$ cat src/rtl/cdce_spi_arbiter.sv
// cdce_spi_arbiter: round-robin sharing of the CDCE serial-out engine between two command requesters
module cdce_spi_arbiter #(
  parameter int CMD_WIDTH      = 20,
  parameter int TIMEOUT_CYCLES = 4096
) (
  input  logic                 clk_i,
  input  logic                 rst_ni,
  input  logic                 enable_i,
  input  logic                 req0_valid_i,
  input  logic [CMD_WIDTH-1:0] req0_cmd_i,
  output logic                 req0_ack_o,
  input  logic                 req1_valid_i,
  input  logic [CMD_WIDTH-1:0] req1_cmd_i,
  output logic                 req1_ack_o,
  input  logic                 serial_ready_i,
  output logic                 start_transaction_o,
  output logic [CMD_WIDTH-1:0] command_out_o,
  output logic                 busy_o,
  output logic                 timeout_err_o
);
  localparam int CW = $clog2(TIMEOUT_CYCLES + 1);
  typedef enum logic [1:0] {IDLE, WAIT_BUSY, WAIT_DONE} state_e;
  state_e               state_q;
  logic [1:0]           rst_sync_q;
  logic                 rst_n;
  logic                 last_q, owner_q, ack0_q, ack1_q, start_q, busy_q, err_q;
  logic [CMD_WIDTH-1:0] cmd_q;
  logic [CW-1:0]        cnt_q;
  logic                 grant, pick1, tmo, advance, done, abort;
  // reset asserts immediately and releases two clocks after rst_ni rises
  always_ff @(posedge clk_i or negedge rst_ni)
    if (!rst_ni) rst_sync_q <= '0;
    else rst_sync_q <= {rst_sync_q[0], 1'b1};
  assign rst_n = rst_sync_q[1];
  // winner selection, no grant in the ack cycle, and wait-state exits
  always_comb begin
    pick1   = req1_valid_i & (~req0_valid_i | ~last_q);
    grant   = enable_i & serial_ready_i & (req0_valid_i | req1_valid_i) & ~ack0_q & ~ack1_q;
    tmo     = cnt_q == CW'(TIMEOUT_CYCLES);
    advance = (state_q == WAIT_BUSY) & ~serial_ready_i;
    done    = (state_q == WAIT_DONE) & serial_ready_i;
    abort   = (state_q != IDLE) & ~advance & ~done & tmo;
  end
  // transaction FSM with registered handshake outputs
  always_ff @(posedge clk_i or negedge rst_n)
    if (!rst_n) begin
      state_q <= IDLE;
      last_q  <= 1'b1;
      owner_q <= 1'b0;
      ack0_q  <= 1'b0;
      ack1_q  <= 1'b0;
      start_q <= 1'b0;
      busy_q  <= 1'b0;
      err_q   <= 1'b0;
      cmd_q   <= '0;
      cnt_q   <= '0;
    end else begin
      start_q <= 1'b0;
      ack0_q  <= 1'b0;
      ack1_q  <= 1'b0;
      err_q   <= 1'b0;
      if (state_q == IDLE) begin
        busy_q <= grant;
        if (grant) begin
          owner_q <= pick1;
          cmd_q   <= pick1 ? req1_cmd_i : req0_cmd_i;
          start_q <= 1'b1;
          cnt_q   <= '0;
          state_q <= WAIT_BUSY;
        end
      end else if (advance) begin
        cnt_q   <= '0;
        state_q <= WAIT_DONE;
      end else if (done | abort) begin
        ack0_q  <= ~owner_q;
        ack1_q  <= owner_q;
        err_q   <= abort;
        last_q  <= owner_q;
        state_q <= IDLE;
      end else cnt_q <= cnt_q + CW'(1);
    end
  assign req0_ack_o          = ack0_q;
  assign req1_ack_o          = ack1_q;
  assign start_transaction_o = start_q;
  assign command_out_o       = cmd_q;
  assign busy_o              = busy_q;
  assign timeout_err_o       = err_q;
endmodule

$ cat config.mk
export PLATFORM = ihp-sg13g2
export DESIGN_NAME = cdce_spi_arbiter
export DESIGN_NICKNAME = d
export VERILOG_FILES = /design/src/rtl/cdce_spi_arbiter.sv
export SDC_FILE = /design/constraint.sdc
export NUM_CORES = 1
export LEC_CHECK = 0
export BUFFER_PORTS_ARGS = -buffer_cell sg13g2_buf_4
export CELL_PAD_IN_SITES_DETAIL_PLACEMENT = 1
export CELL_PAD_IN_SITES_GLOBAL_PLACEMENT = 2
export CORE_ASPECT_RATIO = 1.75
export CORE_MARGIN = 17
export CORE_UTILIZATION = 35
export CTS_BUF_LIST = sg13g2_buf_4
export DETAILED_ROUTE_END_ITERATION = 10
export PLACE_DENSITY_LB_ADDON = 0.05
export REMOVE_ABC_BUFFERS = 1
export SETUP_SLACK_MARGIN = 0.02
export SKIP_CTS_REPAIR_TIMING = 1
export SLEW_MARGIN = 15
export SYNTH_ARGS = -nofsm -noshare
export SYNTH_HDL_FRONTEND = slang
export SYNTH_SLANG_ARGS = --single-unit
$ cat constraint.sdc
create_clock -name clk_i -period 1.5 [get_ports clk_i]
set_clock_uncertainty 0.1 [all_clocks]
set_input_delay 0.225 -clock clk_i [delete_from_list [all_inputs] [get_ports clk_i]]
set_output_delay 0.225 -clock clk_i [all_outputs]
set_load 0.1 [all_outputs]
==> results of run 1 <==
[critical path: stages (launching register included)]
cell and delay, ns:
sg13g2_dfrbpq_1 0.24, sg13g2_nand4_1 0.21, sg13g2_nor4_2 0.14, sg13g2_buf_1 0.19
sg13g2_buf_1 0.13, sg13g2_and2_1 0.09, sg13g2_a21oi_1 0.06, sg13g2_a21oi_1 0.07
[cells by family after synthesis]
group           Yosys count  synth area share (%)
compound gates           39                 9.284
simple gates             58                 13.30
mux                      41                 18.67
buf+inv                  24                 4.463
other cells               1                0.1822
flops                    44                 54.10
[flip-flops by register name, summed over array words and instances (netlist names), 2 cells and up]
name           count
command_out_o     20
rst_sync_q         2
state_q            2
cnt_q             13
[Yosys cell counts (3+ instances only)]
master / n
sg13g2_a22oi_1: 7
sg13g2_nand3_1: 3
sg13g2_dfrbpq_1: 44
sg13g2_nand2b_1: 3
sg13g2_a21oi_1: 24
sg13g2_inv_1: 14
sg13g2_nor2b_1: 3
sg13g2_nor4_1: 3
sg13g2_nor3_1: 11
sg13g2_o21ai_1: 7
sg13g2_and2_1: 6
sg13g2_nand2_1: 8
sg13g2_mux2_1: 41
sg13g2_nor2_1: 14
sg13g2_buf_4: 4
sg13g2_buf_1: 5
[final cells by class]
type / count / area share [%]
Clock buffer: 9 / 2.466
Sequential cell: 44 / 40.68
Multi-Input combinational cell: 138 / 31.03
Timing Repair Buffer: 98 / 23.70
Clock inverter: 4 / 0.4110
Inverter: 15 / 1.575
Tie cell: 1 / 0.1370
[power by group through the flow]
stage               clock, mW  combinational [mW]  sequential [mW]
finish                  0.482                1.84             2.19
detailed placement          0                1.87             2.21
global route            0.548                1.92             2.23
CTS                     0.503                1.86             2.20
global placement            0                1.85             2.21
floorplan                   0               0.407             3.08
[metal layers]
layer | up-vias | part of all wire [%] | wire length, um
Metal1 | 964 | - | -
Metal2 | 765 | 57 | 4802
Metal3 | 16 | 41 | 3497
Metal4 | 2 | 1.7 | 145
Metal5 | - | 0.047 | 4
[path summary, 6_finish.rpt]
kind,start,end,slack [ns],cells past startpoint
max in group asynchronous,rst_sync_q[1]$_DFF_PN0_,command_out_o[10]$_DFFE_PN0P_,0.57,2
max,cnt_q[4]$_DFFE_PN0P_,cnt_q[12]$_DFFE_PN0P_,0.14,7
min reg2reg,rst_sync_q[0]$_DFF_PN0_,rst_sync_q[1]$_DFF_PN0_,0.10,0
max reg2reg,cnt_q[4]$_DFFE_PN0P_,cnt_q[12]$_DFFE_PN0P_,0.14,7
min,rst_ni,rst_sync_q[0]$_DFF_PN0_,0.07,1
min in group clk_i,rst_sync_q[0]$_DFF_PN0_,rst_sync_q[1]$_DFF_PN0_,0.10,0
[cell usage in the layout (no fill, tap or decap)]
master           instances
sg13g2_buf_4            81
sg13g2_dfrbpq_1         44
sg13g2_mux2_1           41
sg13g2_a21oi_1          24
sg13g2_buf_1            22
sg13g2_inv_1            18
sg13g2_nor2_1           14
sg13g2_nor3_1           11
sg13g2_nand2_1           8
sg13g2_a22oi_1           7
sg13g2_o21ai_1           7
sg13g2_and2_1            6
sg13g2_nand2b_1          3
sg13g2_nor2b_1           3
sg13g2_nor4_1            3
sg13g2_nand3_1           3
sg13g2_buf_2             3
sg13g2_or4_2             1
sg13g2_nor3_2            1
sg13g2_and4_1            1
sg13g2_inv_2             1
sg13g2_or2_1             1
sg13g2_nand4_1           1
sg13g2_and3_1            1
sg13g2_nor4_2            1
sg13g2_a21o_1            1
sg13g2_buf_8             1
sg13g2_tiehi             1
==> results summary, run 1 <==
At the end of routability-driven placement, the weighted congestion stood at 0.5620. The count of fill cells added during filler insertion is 751. The final clock period utilization by the worst path is 90.76%. The number of warning messages in the yosys log came out at 1. The worst slack after detailed placement came out at 0.1272 ns. The routed wire length is 8.449 mm. The Metal4 usage is 0.1132%.

The multi-input combinational cell area is 1644 um2. Of the cells placed in the final design, the portion with a size suffix greater than 1 is 28.80%. The final hold violation count came to 0. The area overhead of the layout relative to synthesis came out at 32.97%.

The number of max-fanout violations in the final report came out at 0. The area of the die is 20080 um2. The overflow left after global routing came out at 0. The peak clock frequency supported by timing is between 700 and 800 MHz. Data on the critical path is required at its endpoint by 1.50 ns. STA puts the critical path data arrival time at around 1.4 ns. The clock transition at the register clock pins on the worst setup and hold paths after CTS came out at 0.05 ns. Ranked by total cell area, the synthesized netlist is headed by sg13g2_dfrbpq_1 54%, sg13g2_mux2_1 19%, sg13g2_a21oi_1 5.5%, sg13g2_nor2_1 2.6%, sg13g2_nor3_1 2.5%. The final instance count without filler cells came out at roughly 310.

Clock tree synthesis inserted a total of 9 buffers. The finished cells cover between 5000 and 6000 um2. The worst setup path is launched from a flop. Clock tree synthesis selected as its root buffer the cell sg13g2_buf_4. The final-layout setup total negative slack is 0 ns. After global routing, the most crowded layer is Metal2.

Entering global routing, the biggest net connects 9 pins. The most used flip-flop cell after synthesis is sg13g2_dfrbpq_1. The first global-routing pass estimated about 14 mm of wire. The number of I/O pins came out at 71.

The count of endpoints failing setup in the final report is 0. The number of max-capacitance violations reported came out at 0. The post-synthesis instance total is approximately 210. The DRC marker count from the first detailed-route iteration is 73.

The power density over the cells came out at between 800 and 900 nW/um2. For this configuration, the core starts out at a cell density of 36.53%. The initial antenna violation count is 0. VDD sags by at most roughly 6.5 mV. Setup repair after global routing left no endpoint under its margin. The share of the synthesized area in the top cell type came out at 54.10%. The worst setup path is of the flop to flop kind. The number of placement rows came out at 36. The via count of the first global-routing pass is 2033. The average instance area after synthesis came out at 19.25 um2. The count of inserted antenna diode cells came out at 0. Of all nets on the critical path, the largest fanout is 8.

The average routed wire per standard cell came out at 27.34 um. The transition at the pin with the smallest max-transition slack is 0.2306 ns. The core utilization of the finished layout came out at between 40% and 50%. The later pin in the worst-skew pair is clocked with a latency of 0.23 ns. The detailed-route DRC error count came out at 0.

STA classifies the critical path endpoint as a flop. The biggest area consumer among synthesized cells is sg13g2_dfrbpq_1. Across the whole layout, storage elements account for 2156 um2. The number of tapcells is 0. The routed via count divided by cell count came out at 5.654. The total vias in the final route came out at approximately 1700. Detailed placement ended at an HPWL of 7.007 mm.

The CTS tree is built. The count of antenna-violating nets left after detailed routing came out at 0. The relative slew slack is 90.80%. The total clock sinks is 44. The internal portion of the total power is between 2 and 3 mW. The placeable core area is ~11000 um2. The total design power came out at between 4 and 5 mW. In this run the power spent charging and discharging nets is approximately 1.6 mW. The number of detailed-route iterations in the first pass is 4. Of the total power, the share spent switching nets is 36.04%. The aggregate global-route resource usage is 6.269%.

The number of max-slew violations in the final report is 0. The path class of the tightest hold or removal check is input port to async pin. The Metal3 usage in global routing is 9.856%.

The H-tree depth reported by CTS is 3. The proportion of power drawn by combinational gates is 40.8%. The routed design could run at a clock period as short as 1.361 ns. The number of distinct library cell variants in the gate-level netlist after synthesis is 26. The floorplan step set the die height to approximately 180 um.

For this run, global-route usage on Metal2 was measured as 15.60%. The part of the total power dissipated in the clock network came out at a little over a tenth. The synthesized netlist occupies a cell area of 3984 um2.

The flow ran to the end, and the final reports show no timing, DRC or antenna violations. For this design the static power due to leakage is ~360 nW. The fraction of the yosys area taken by sequential cells is a little over half. In this run the tool buffered the top-level ports with 70 buffer cells.

The maximum count of clock buffers along a single path is 2. The cell total after placement is between 200 and 300. The synthesized design contains 44 register bits. The final-layout worst hold slack is ~0.073 ns. After detailed placement, the total cell area comes to 5146 um2. From left edge to right edge, the die measures roughly 110 um.

The number of nets in the final layout came out at 353. The fraction of power consumed by sequential logic came out at 48.5%. The smallest setup slack after layout came out at 0.1385 ns.
No activity file was read; power rests on OpenSTA's default activity.
==> inputs of run 2 (changes only) <==
- ABC_AREA: default -> 1
- CORE_UTILIZATION: 35 -> 33
==> run 2 against run 1 <==
Net effect: via count is 7.9% higher; worst hold slack got worse by 0.0026 ns; power is 2.9% higher; maximum frequency is 3.1% higher; global-route usage grew 0.11 points; first-iteration DRC count grew 32%.
==> results summary, run 2 <==
The run finished with clean final reports. The fraction of the yosys area taken by sequential cells came out at 55.41%. TritonCTS built the clock tree. Walking the worst path, the cells encountered are nand2_2 > nor2_2 > nor2_1 > nand3_1 > nand3_1 > buf_2 > nor2b_2 > nand2_1 > nor2b_1 > nor2_1 > nor3_2. The wire length of the first global-routing pass came out at 14.13 mm. The peak clock frequency supported by timing is 757.3 MHz. The average routed wire per standard cell came out at 25.39 um. The transition at the pin with the smallest max-transition slack came out at roughly 0.23 ns. The clock reaches the later pin of the worst-skew pair after between 0.2 and 0.25 ns. The H-tree depth reported by CTS came out at 3. Of the total power, the share spent switching nets is 38.44%. The clock transition at the register clock pins on the worst setup and hold paths after CTS is 0.05 ns. The part of the total power dissipated in the clock network came out at 10.6%. The fraction of final layout cells with drive strength greater than 1 came out at 29.68%.

The number of buffers and inverters on the critical path is 1. After filler insertion, the fill cell instance count of the layout stands at 834. The final hold violation count was 0. The final clock period utilization by the worst path is around nine tenths. The endpoint required time on the critical path is ~1.5 ns. The area overhead of the layout relative to synthesis came out at 34.42%. The total overflow left after global routing is 0. Ranked by total cell area, the synthesized netlist is headed by sg13g2_dfrbpq_1 55%, sg13g2_nor2_1 9.1%, sg13g2_a21oi_1 6.1%, sg13g2_o21ai_1 5.4%, sg13g2_nand2b_1 4.9%. The relative slew slack came out at 90.95%. On the worst path, the slowest cell contributes a delay of roughly 0.22 ns. The number of warning messages in the yosys log is 1.

The number of buffers inserted by port buffering is 70. Dividing total power by cell area gives a power density of 887.8 nW/um2. The biggest area contributor in the post-synthesis netlist is sg13g2_dfrbpq_1. The floorplan step defined a die boundary enclosing 20620 um2. The count of endpoints failing setup in the final report came out at 0. In this design, the largest share of critical-path delay is due to simple AND/OR/NAND/NOR gates. The cell leakage power came out at 384.8 nW. Setup repair after global routing left no endpoint under its margin.

The fraction of power consumed by sequential logic came out at 47.4%. The slowest stage of the critical path is the sg13g2_dfrbpq_2 cell. Once the floorplan was initialized, standard cells occupied around 34% of the core. The detailed-route DRC error count came out at 0.

The largest voltage drop on the vdd net came out at between 4 and 5 mV. The placeable core area came out at about 11000 um2. The repair_antennas step left the layout with diodes totalling 0. During I/O placement, the number of pins put on the boundary was 71. The HPWL after detailed placement came out at 7.339 mm. Leaving out fill and tap cells, the most frequent cell in the layout is sg13g2_buf_4. The internal power summed over all cells came out at around 2.9 mW. Entering global routing, the biggest net connects 9 pins. The die span in y came out at approximately 180 um. The routed length on Metal3 came out at 3.398 mm.

The horizontal die dimension came out at approximately 120 um. The DRC marker count from the first detailed-route iteration is 96. The number of cells on the worst reg-to-reg path came out at 11. The number of placement rows is 37. The tightest min-delay check is of the input port to async pin type. The worst-path maximum fanout came out at 7. The register bit total from synthesis came out at 44.

The number of nets in the final layout is 391. Summed over all layers, the routed wires come to 8.812 mm. The CTS buffer count came out at 9.

Each instance of the synthesized netlist takes up on average 15.69 um2. sg13g2_nor2_1 is the most common cell in the netlist. The number of max-capacitance violations reported came out at 0. Per report_power, the combinational group accounts for 42.0% of the total. The worst setup path is captured at a flop. The library cells used most frequently in the layout, excluding fill and tap cells, are 79 x sg13g2_buf_4, 49 x sg13g2_nor2_1, 43 x sg13g2_dfrbpq_1. The count of antenna-violating nets left after detailed routing is 0.

The routed via count divided by cell count is 5.432. Among all flip-flop cells after synthesis, the most frequent one is sg13g2_dfrbpq_1. Summed over all nets, the switching power comes to between 1.5 and 2 mW. The via count of the first global-routing pass came out at between 2000 and 2500. The post-synthesis instance total is 248.

The critical path is of the flop to flop type. The number of tapcells came out at 0. For this block, wires on Metal2 add up to 5.226 mm. The commonest cells after synthesis are 49 x sg13g2_nor2_1, 44 x sg13g2_dfrbpq_1, 26 x sg13g2_a21oi_1. The core utilization of the finished layout is 45.82%. The flip-flop count of the largest register after layout is 20. The total standard cell area after synthesis is 3890 um2. The maximum count of clock buffers along a single path came out at 2.

In this run the clock root is driven by a sg13g2_buf_4. The number of max-fanout violations in the final report came out at 0. The initial antenna violation count came out at 0.

The number of max-slew violations in the final report was 0. The clock period minus worst slack came out at 1.320 ns. The critical path crosses 11 cells after its start point. The total clock sinks came out at 44.

The share of the synthesized area in the top cell type came out at 55.41%. The number of detailed-route iterations in the first pass is 4. In the detailed route, the total length drawn on Metal4 is 187 um. The total vias in the final route came out at 1885. The worst setup path is launched from a flop. Across every metal layer, demand over resource in global routing totals 6.376%. The data arrival at the endpoint of the critical path is 1.32 ns. The number of distinct library cell variants in the gate-level netlist after synthesis is 23. The final estimated routing congestion in global placement came out at 0.5413.

The final-layout setup total negative slack came out at 0 ns.
run 2: per-stage QoR:
| stage | power, mW | area [um2] | hold WS, ns | std cells | setup WS (ns) |
|---|---|---|---|---|---|
| 6_report | 4.643 | 5229 | 0.07017 | 347 | 0.1795 |
| 5_1_grt | 4.872 | 5229 | 0.04270 | 347 | 0.02751 |
| 4_1_cts | 4.700 | 5227 | 0.05994 | 347 | 0.1277 |
| 3_5_place_dp | 4.207 | 5075 | 0.08707 | 334 | 0.07145 |
| 3_3_place_gp | 4.189 | 5075 | 0.08888 | 334 | 0.1090 |
| 2_1_floorplan | 3.535 | 3803 | 0.08358 | 237 | -0.3897 |
run 2: path summary, 6_finish.rpt:
kind	start	endpoint	slack [ns]
min in group clk_i	rst_sync_q[0]$_DFF_PN0_	rst_sync_q[1]$_DFF_PN0_	0.10
max reg2reg	state_q[1]$_DFFE_PN0P_	cnt_q[7]$_DFFE_PN0P_	0.18
min reg2reg	rst_sync_q[0]$_DFF_PN0_	rst_sync_q[1]$_DFF_PN0_	0.10
max	state_q[1]$_DFFE_PN0P_	cnt_q[7]$_DFFE_PN0P_	0.18
max in group asynchronous	rst_sync_q[1]$_DFF_PN0_	command_out_o[18]$_DFFE_PN0P_	0.56
min	rst_ni	rst_sync_q[0]$_DFF_PN0_	0.07
run 2: metal layers:
metal	part of all wire [%]	track usage, %
Metal4	2.1	0.3299
Metal3	39	8.791
Metal5	0	0
Metal2	59	17.74
run 2: kinds of logic (layout without fill, tap and decap cells):
family,after synthesis,count (layout),synth area share (%)
flops,44,44,55.41
other cells,1,1,0.1866
simple gates,123,123,27.66
buf+inv,30,129,4.991
compound gates,50,50,11.75
run 2: power groups by stage:
stage	registers (mW)	clock network (mW)	logic (mW)
after global placement	2.22	0	1.97
after global routing	2.23	0.551	2.09
after floorplan	3.11	0	0.422
after CTS	2.21	0.509	1.98
final	2.20	0.491	1.95
after detailed placement	2.22	0	1.98
run 2: layout make-up:
cell class	count	area [um2]	share of cell area, %
Timing Repair Buffer	97	1272	24.32
Clock buffer	9	130.6	2.498
Clock inverter	4	21.77	0.4164
Inverter	19	107.1	2.047
Sequential cell	44	2157	41.26
Multi-Input combinational cell	173	1533	29.32
Tie cell	1	7.258	0.1388
==> inputs of run 3 (changes only) <==
- BUFFER_PORTS_ARGS: -buffer_cell sg13g2_buf_4 -> default
- CELL_PAD_IN_SITES_GLOBAL_PLACEMENT: 2 -> 1
- CORE_UTILIZATION: 33 -> 42
- DONT_BUFFER_PORTS: default -> 1
- clock period: 1.5 -> 1.4 ns (I/O delays scaled with it)
==> run 3 against run 2 <==
Net effect: power grew 3.7%; sequential cell count is the same; combinational power is essentially flat.
==> results summary, run 3 (same netlist as run 2, synthesis figures left out) <==
The run finished with clean final reports. The number of max-fanout violations in the final report is 0. The startpoint type of the worst setup path is a flop. The final hold violation count is 0. In this run the clock root is driven by a sg13g2_buf_4.

The aggregate global-route resource usage is 6.504%. The count of antenna-violating nets left after detailed routing came out at 0. The clock period minus worst slack is 1.322 ns. The relative slew slack came out at just over 80%. The die span in y is 161.3 um. The final clock period utilization by the worst path came out at 94.46%. The via count of the first global-routing pass is 1825. The number of detailed-route iterations in the first pass is 4. The CTS buffer count is 9. The total Metal4 wirelength after detailed routing is ~90 um.

The endpoint identified for the worst register-to-register timing path is cnt_q[12]$_DFFE_PN0P_. STA puts the critical path data required time at 1.40 ns. In this run the worst hold path is classified as input port to flop. The routed length on Metal3 came out at 2.804 mm.

The average routed wire per standard cell came out at 25.46 um. The source of the worst hold timing path is req1_cmd_i[15]. After clock tree synthesis, the clock-pin slew on the worst setup and hold paths is roughly 0.040 ns. The routed via count divided by cell count is 5.712. The insertion delay of the later-clocked pin in the worst-skew pair is ~0.22 ns. Leaving out fill and tap cells, the most frequent cell in the layout is sg13g2_nor2_1. Timing would allow up to 756.2 MHz. The power density over the cells is 1060 nW/um2. The largest voltage drop on the vdd net came out at 5.819 mV. Buffers placed on the I/O ports in this run total 0. The worst setup path is captured at a flop.

The transition at the pin with the smallest max-transition slack came out at 0.4504 ns. The total clock sinks came out at 44. The area overhead of the layout relative to synthesis came out at 16.79%. For this design, the slowest cell found on the critical path is sg13g2_dfrbpq_1. Setup repair after global routing could not meet its margin everywhere. The most numerous cell type found on the critical path is sg13g2_nand2_1. The initial antenna violation count came out at 0. The number of max-slew violations in the final report came out at 0. The flip-flop count of the largest register after layout came out at 20. The die is 106.8 um wide. In this run the cell area measured after placement is 4253 um2. The detailed-route DRC error count is 0.

For this block, wires on Metal2 add up to 5.075 mm. The number of cells on the worst reg-to-reg path is 8. The number of I/O pins came out at 71.

The count of inserted antenna diode cells is 0. The final estimated routing congestion in global placement came out at 0.5958. The library cells used most frequently in the layout, excluding fill and tap cells, are 47 x sg13g2_nor2_1, 41 x sg13g2_dfrbpq_1, 33 x sg13g2_buf_1. The worst register-to-register path begins at cnt_q[4]$_DFFE_PN0P_.

The number of placement rows is 33. The final layout contains routed wiring with a total length of 7.969 mm. The number of nets in the final layout is 357. The first routing iteration left 94 violations. The HPWL after detailed placement came out at 6.557 mm.

Once layout is done, the placed cells without fillers occupy 4543 um2. The worst setup path is of the flop to flop kind. The delay of the slowest cell on the worst path came out at 0.23 ns. The worst-path maximum fanout is 4. The count of endpoints failing setup in the final report is 0. The signal on the critical path passes through inv_1 > nor4_2 > nand4_1 > nor3_2 > nand3_1 > nand2_1 > nand2_1 > nor2b_1. The CTS tree is built. For flop-to-flop paths, the worst setup slack is 0.08 ns. The placeable core area came out at 8981 um2.

Data on the critical path arrives at its endpoint at 1.33 ns. The wire length of the first global-routing pass is 12.10 mm. The number of stages on the worst hold path is 2. The cell leakage power came out at 265.4 nW. The initial cell density of the core came out at a little over two fifths.

The total vias in the final route is 1788. Entering global routing, the biggest net connects 9 pins. The H-tree depth reported by CTS came out at 3. Once layout is complete, the utilization of the core stands at between 50% and 60%.

The die covers 17220 um2. The overflow left after global routing is 0. The number of max-capacitance violations reported came out at 0. The path with the worst hold slack has its endpoint at command_out_o[15]$_DFFE_PN0P_. Counting the fill cells in the layout gives 649. The fraction of final layout cells with drive strength greater than 1 came out at 19.17%.

During tapcell insertion the tool placed 0 well taps. The maximum count of clock buffers along a single path came out at 2.
==> run 3: how the worst max path moves through the flow <==
stage	endpoint	from	cells past startpoint
2_1_floorplan	start_transaction_o$_DFF_PN0_	req1_ack_o$_DFF_PN0_	3
3_3_place_gp	cnt_q[11]$_DFFE_PN0P_	state_q[1]$_DFFE_PN0P_	11
3_5_place_dp	cnt_q[11]$_DFFE_PN0P_	state_q[1]$_DFFE_PN0P_	11
4_1_cts	cnt_q[12]$_DFFE_PN0P_	state_q[1]$_DFFE_PN0P_	11
5_1_grt	cnt_q[6]$_DFFE_PN0P_	cnt_q[6]$_DFFE_PN0P_	10
6_report	cnt_q[12]$_DFFE_PN0P_	cnt_q[4]$_DFFE_PN0P_	8
==> run 3: final cells by class <==
class	count	area, um2	area share [%]
clock buffer	9	130.6	2.875
multi-input combinational	173	1560	34.34
timing repair buffer	63	555.2	12.22
sequential	44	2161	47.56
inverter	19	107.1	2.356
clock inverter	4	21.77	0.4792
tie	1	7.258	0.1597
==> run 3: where the power goes <==
| group | internal (mW) | total [mW] | switching [mW] |
|---|---|---|---|
| Combinational | 0.460 | 1.92 | 1.46 |
| Clock | 0.245 | 0.512 | 0.267 |
| Sequential | 2.20 | 2.39 | 0.184 |
==> run 3: stage by stage <==
stage | setup TNS, ns | hold WS, ns | setup slack, ns | total power [mW] | instances
2_1_floorplan | -12.33 | 0.08358 | -0.4897 | 3.788 | 237
4_1_cts | 0 | -0.03390 | 0.04043 | 4.771 | 303
6_report | 0 | 0.04228 | 0.07761 | 4.814 | 313
3_3_place_gp | 0 | 0.08813 | 0.1314 | 4.204 | 290
5_1_grt | -0.04453 | 0.02648 | -0.02100 | 5.050 | 313
3_5_place_dp | 0 | 0.08933 | 0.08237 | 4.254 | 290
==> run 3: per-layer routing <==
layer,vias to the layer above,global-route usage (%),share of wire (%)
Metal5,-,0,0
Metal4,0,0,1.1
Metal3,9,8.586,35
Metal2,807,18.37,64
Metal1,972,-,-
==> run 3: critical path: cells and delay by family, from the launching register on <==
kind / cells / cell delay [ns]
flip-flops: 1 / 0.23
buffers and inverters: 1 / 0.07
AND/OR/NAND/NOR: 7 / 0.81
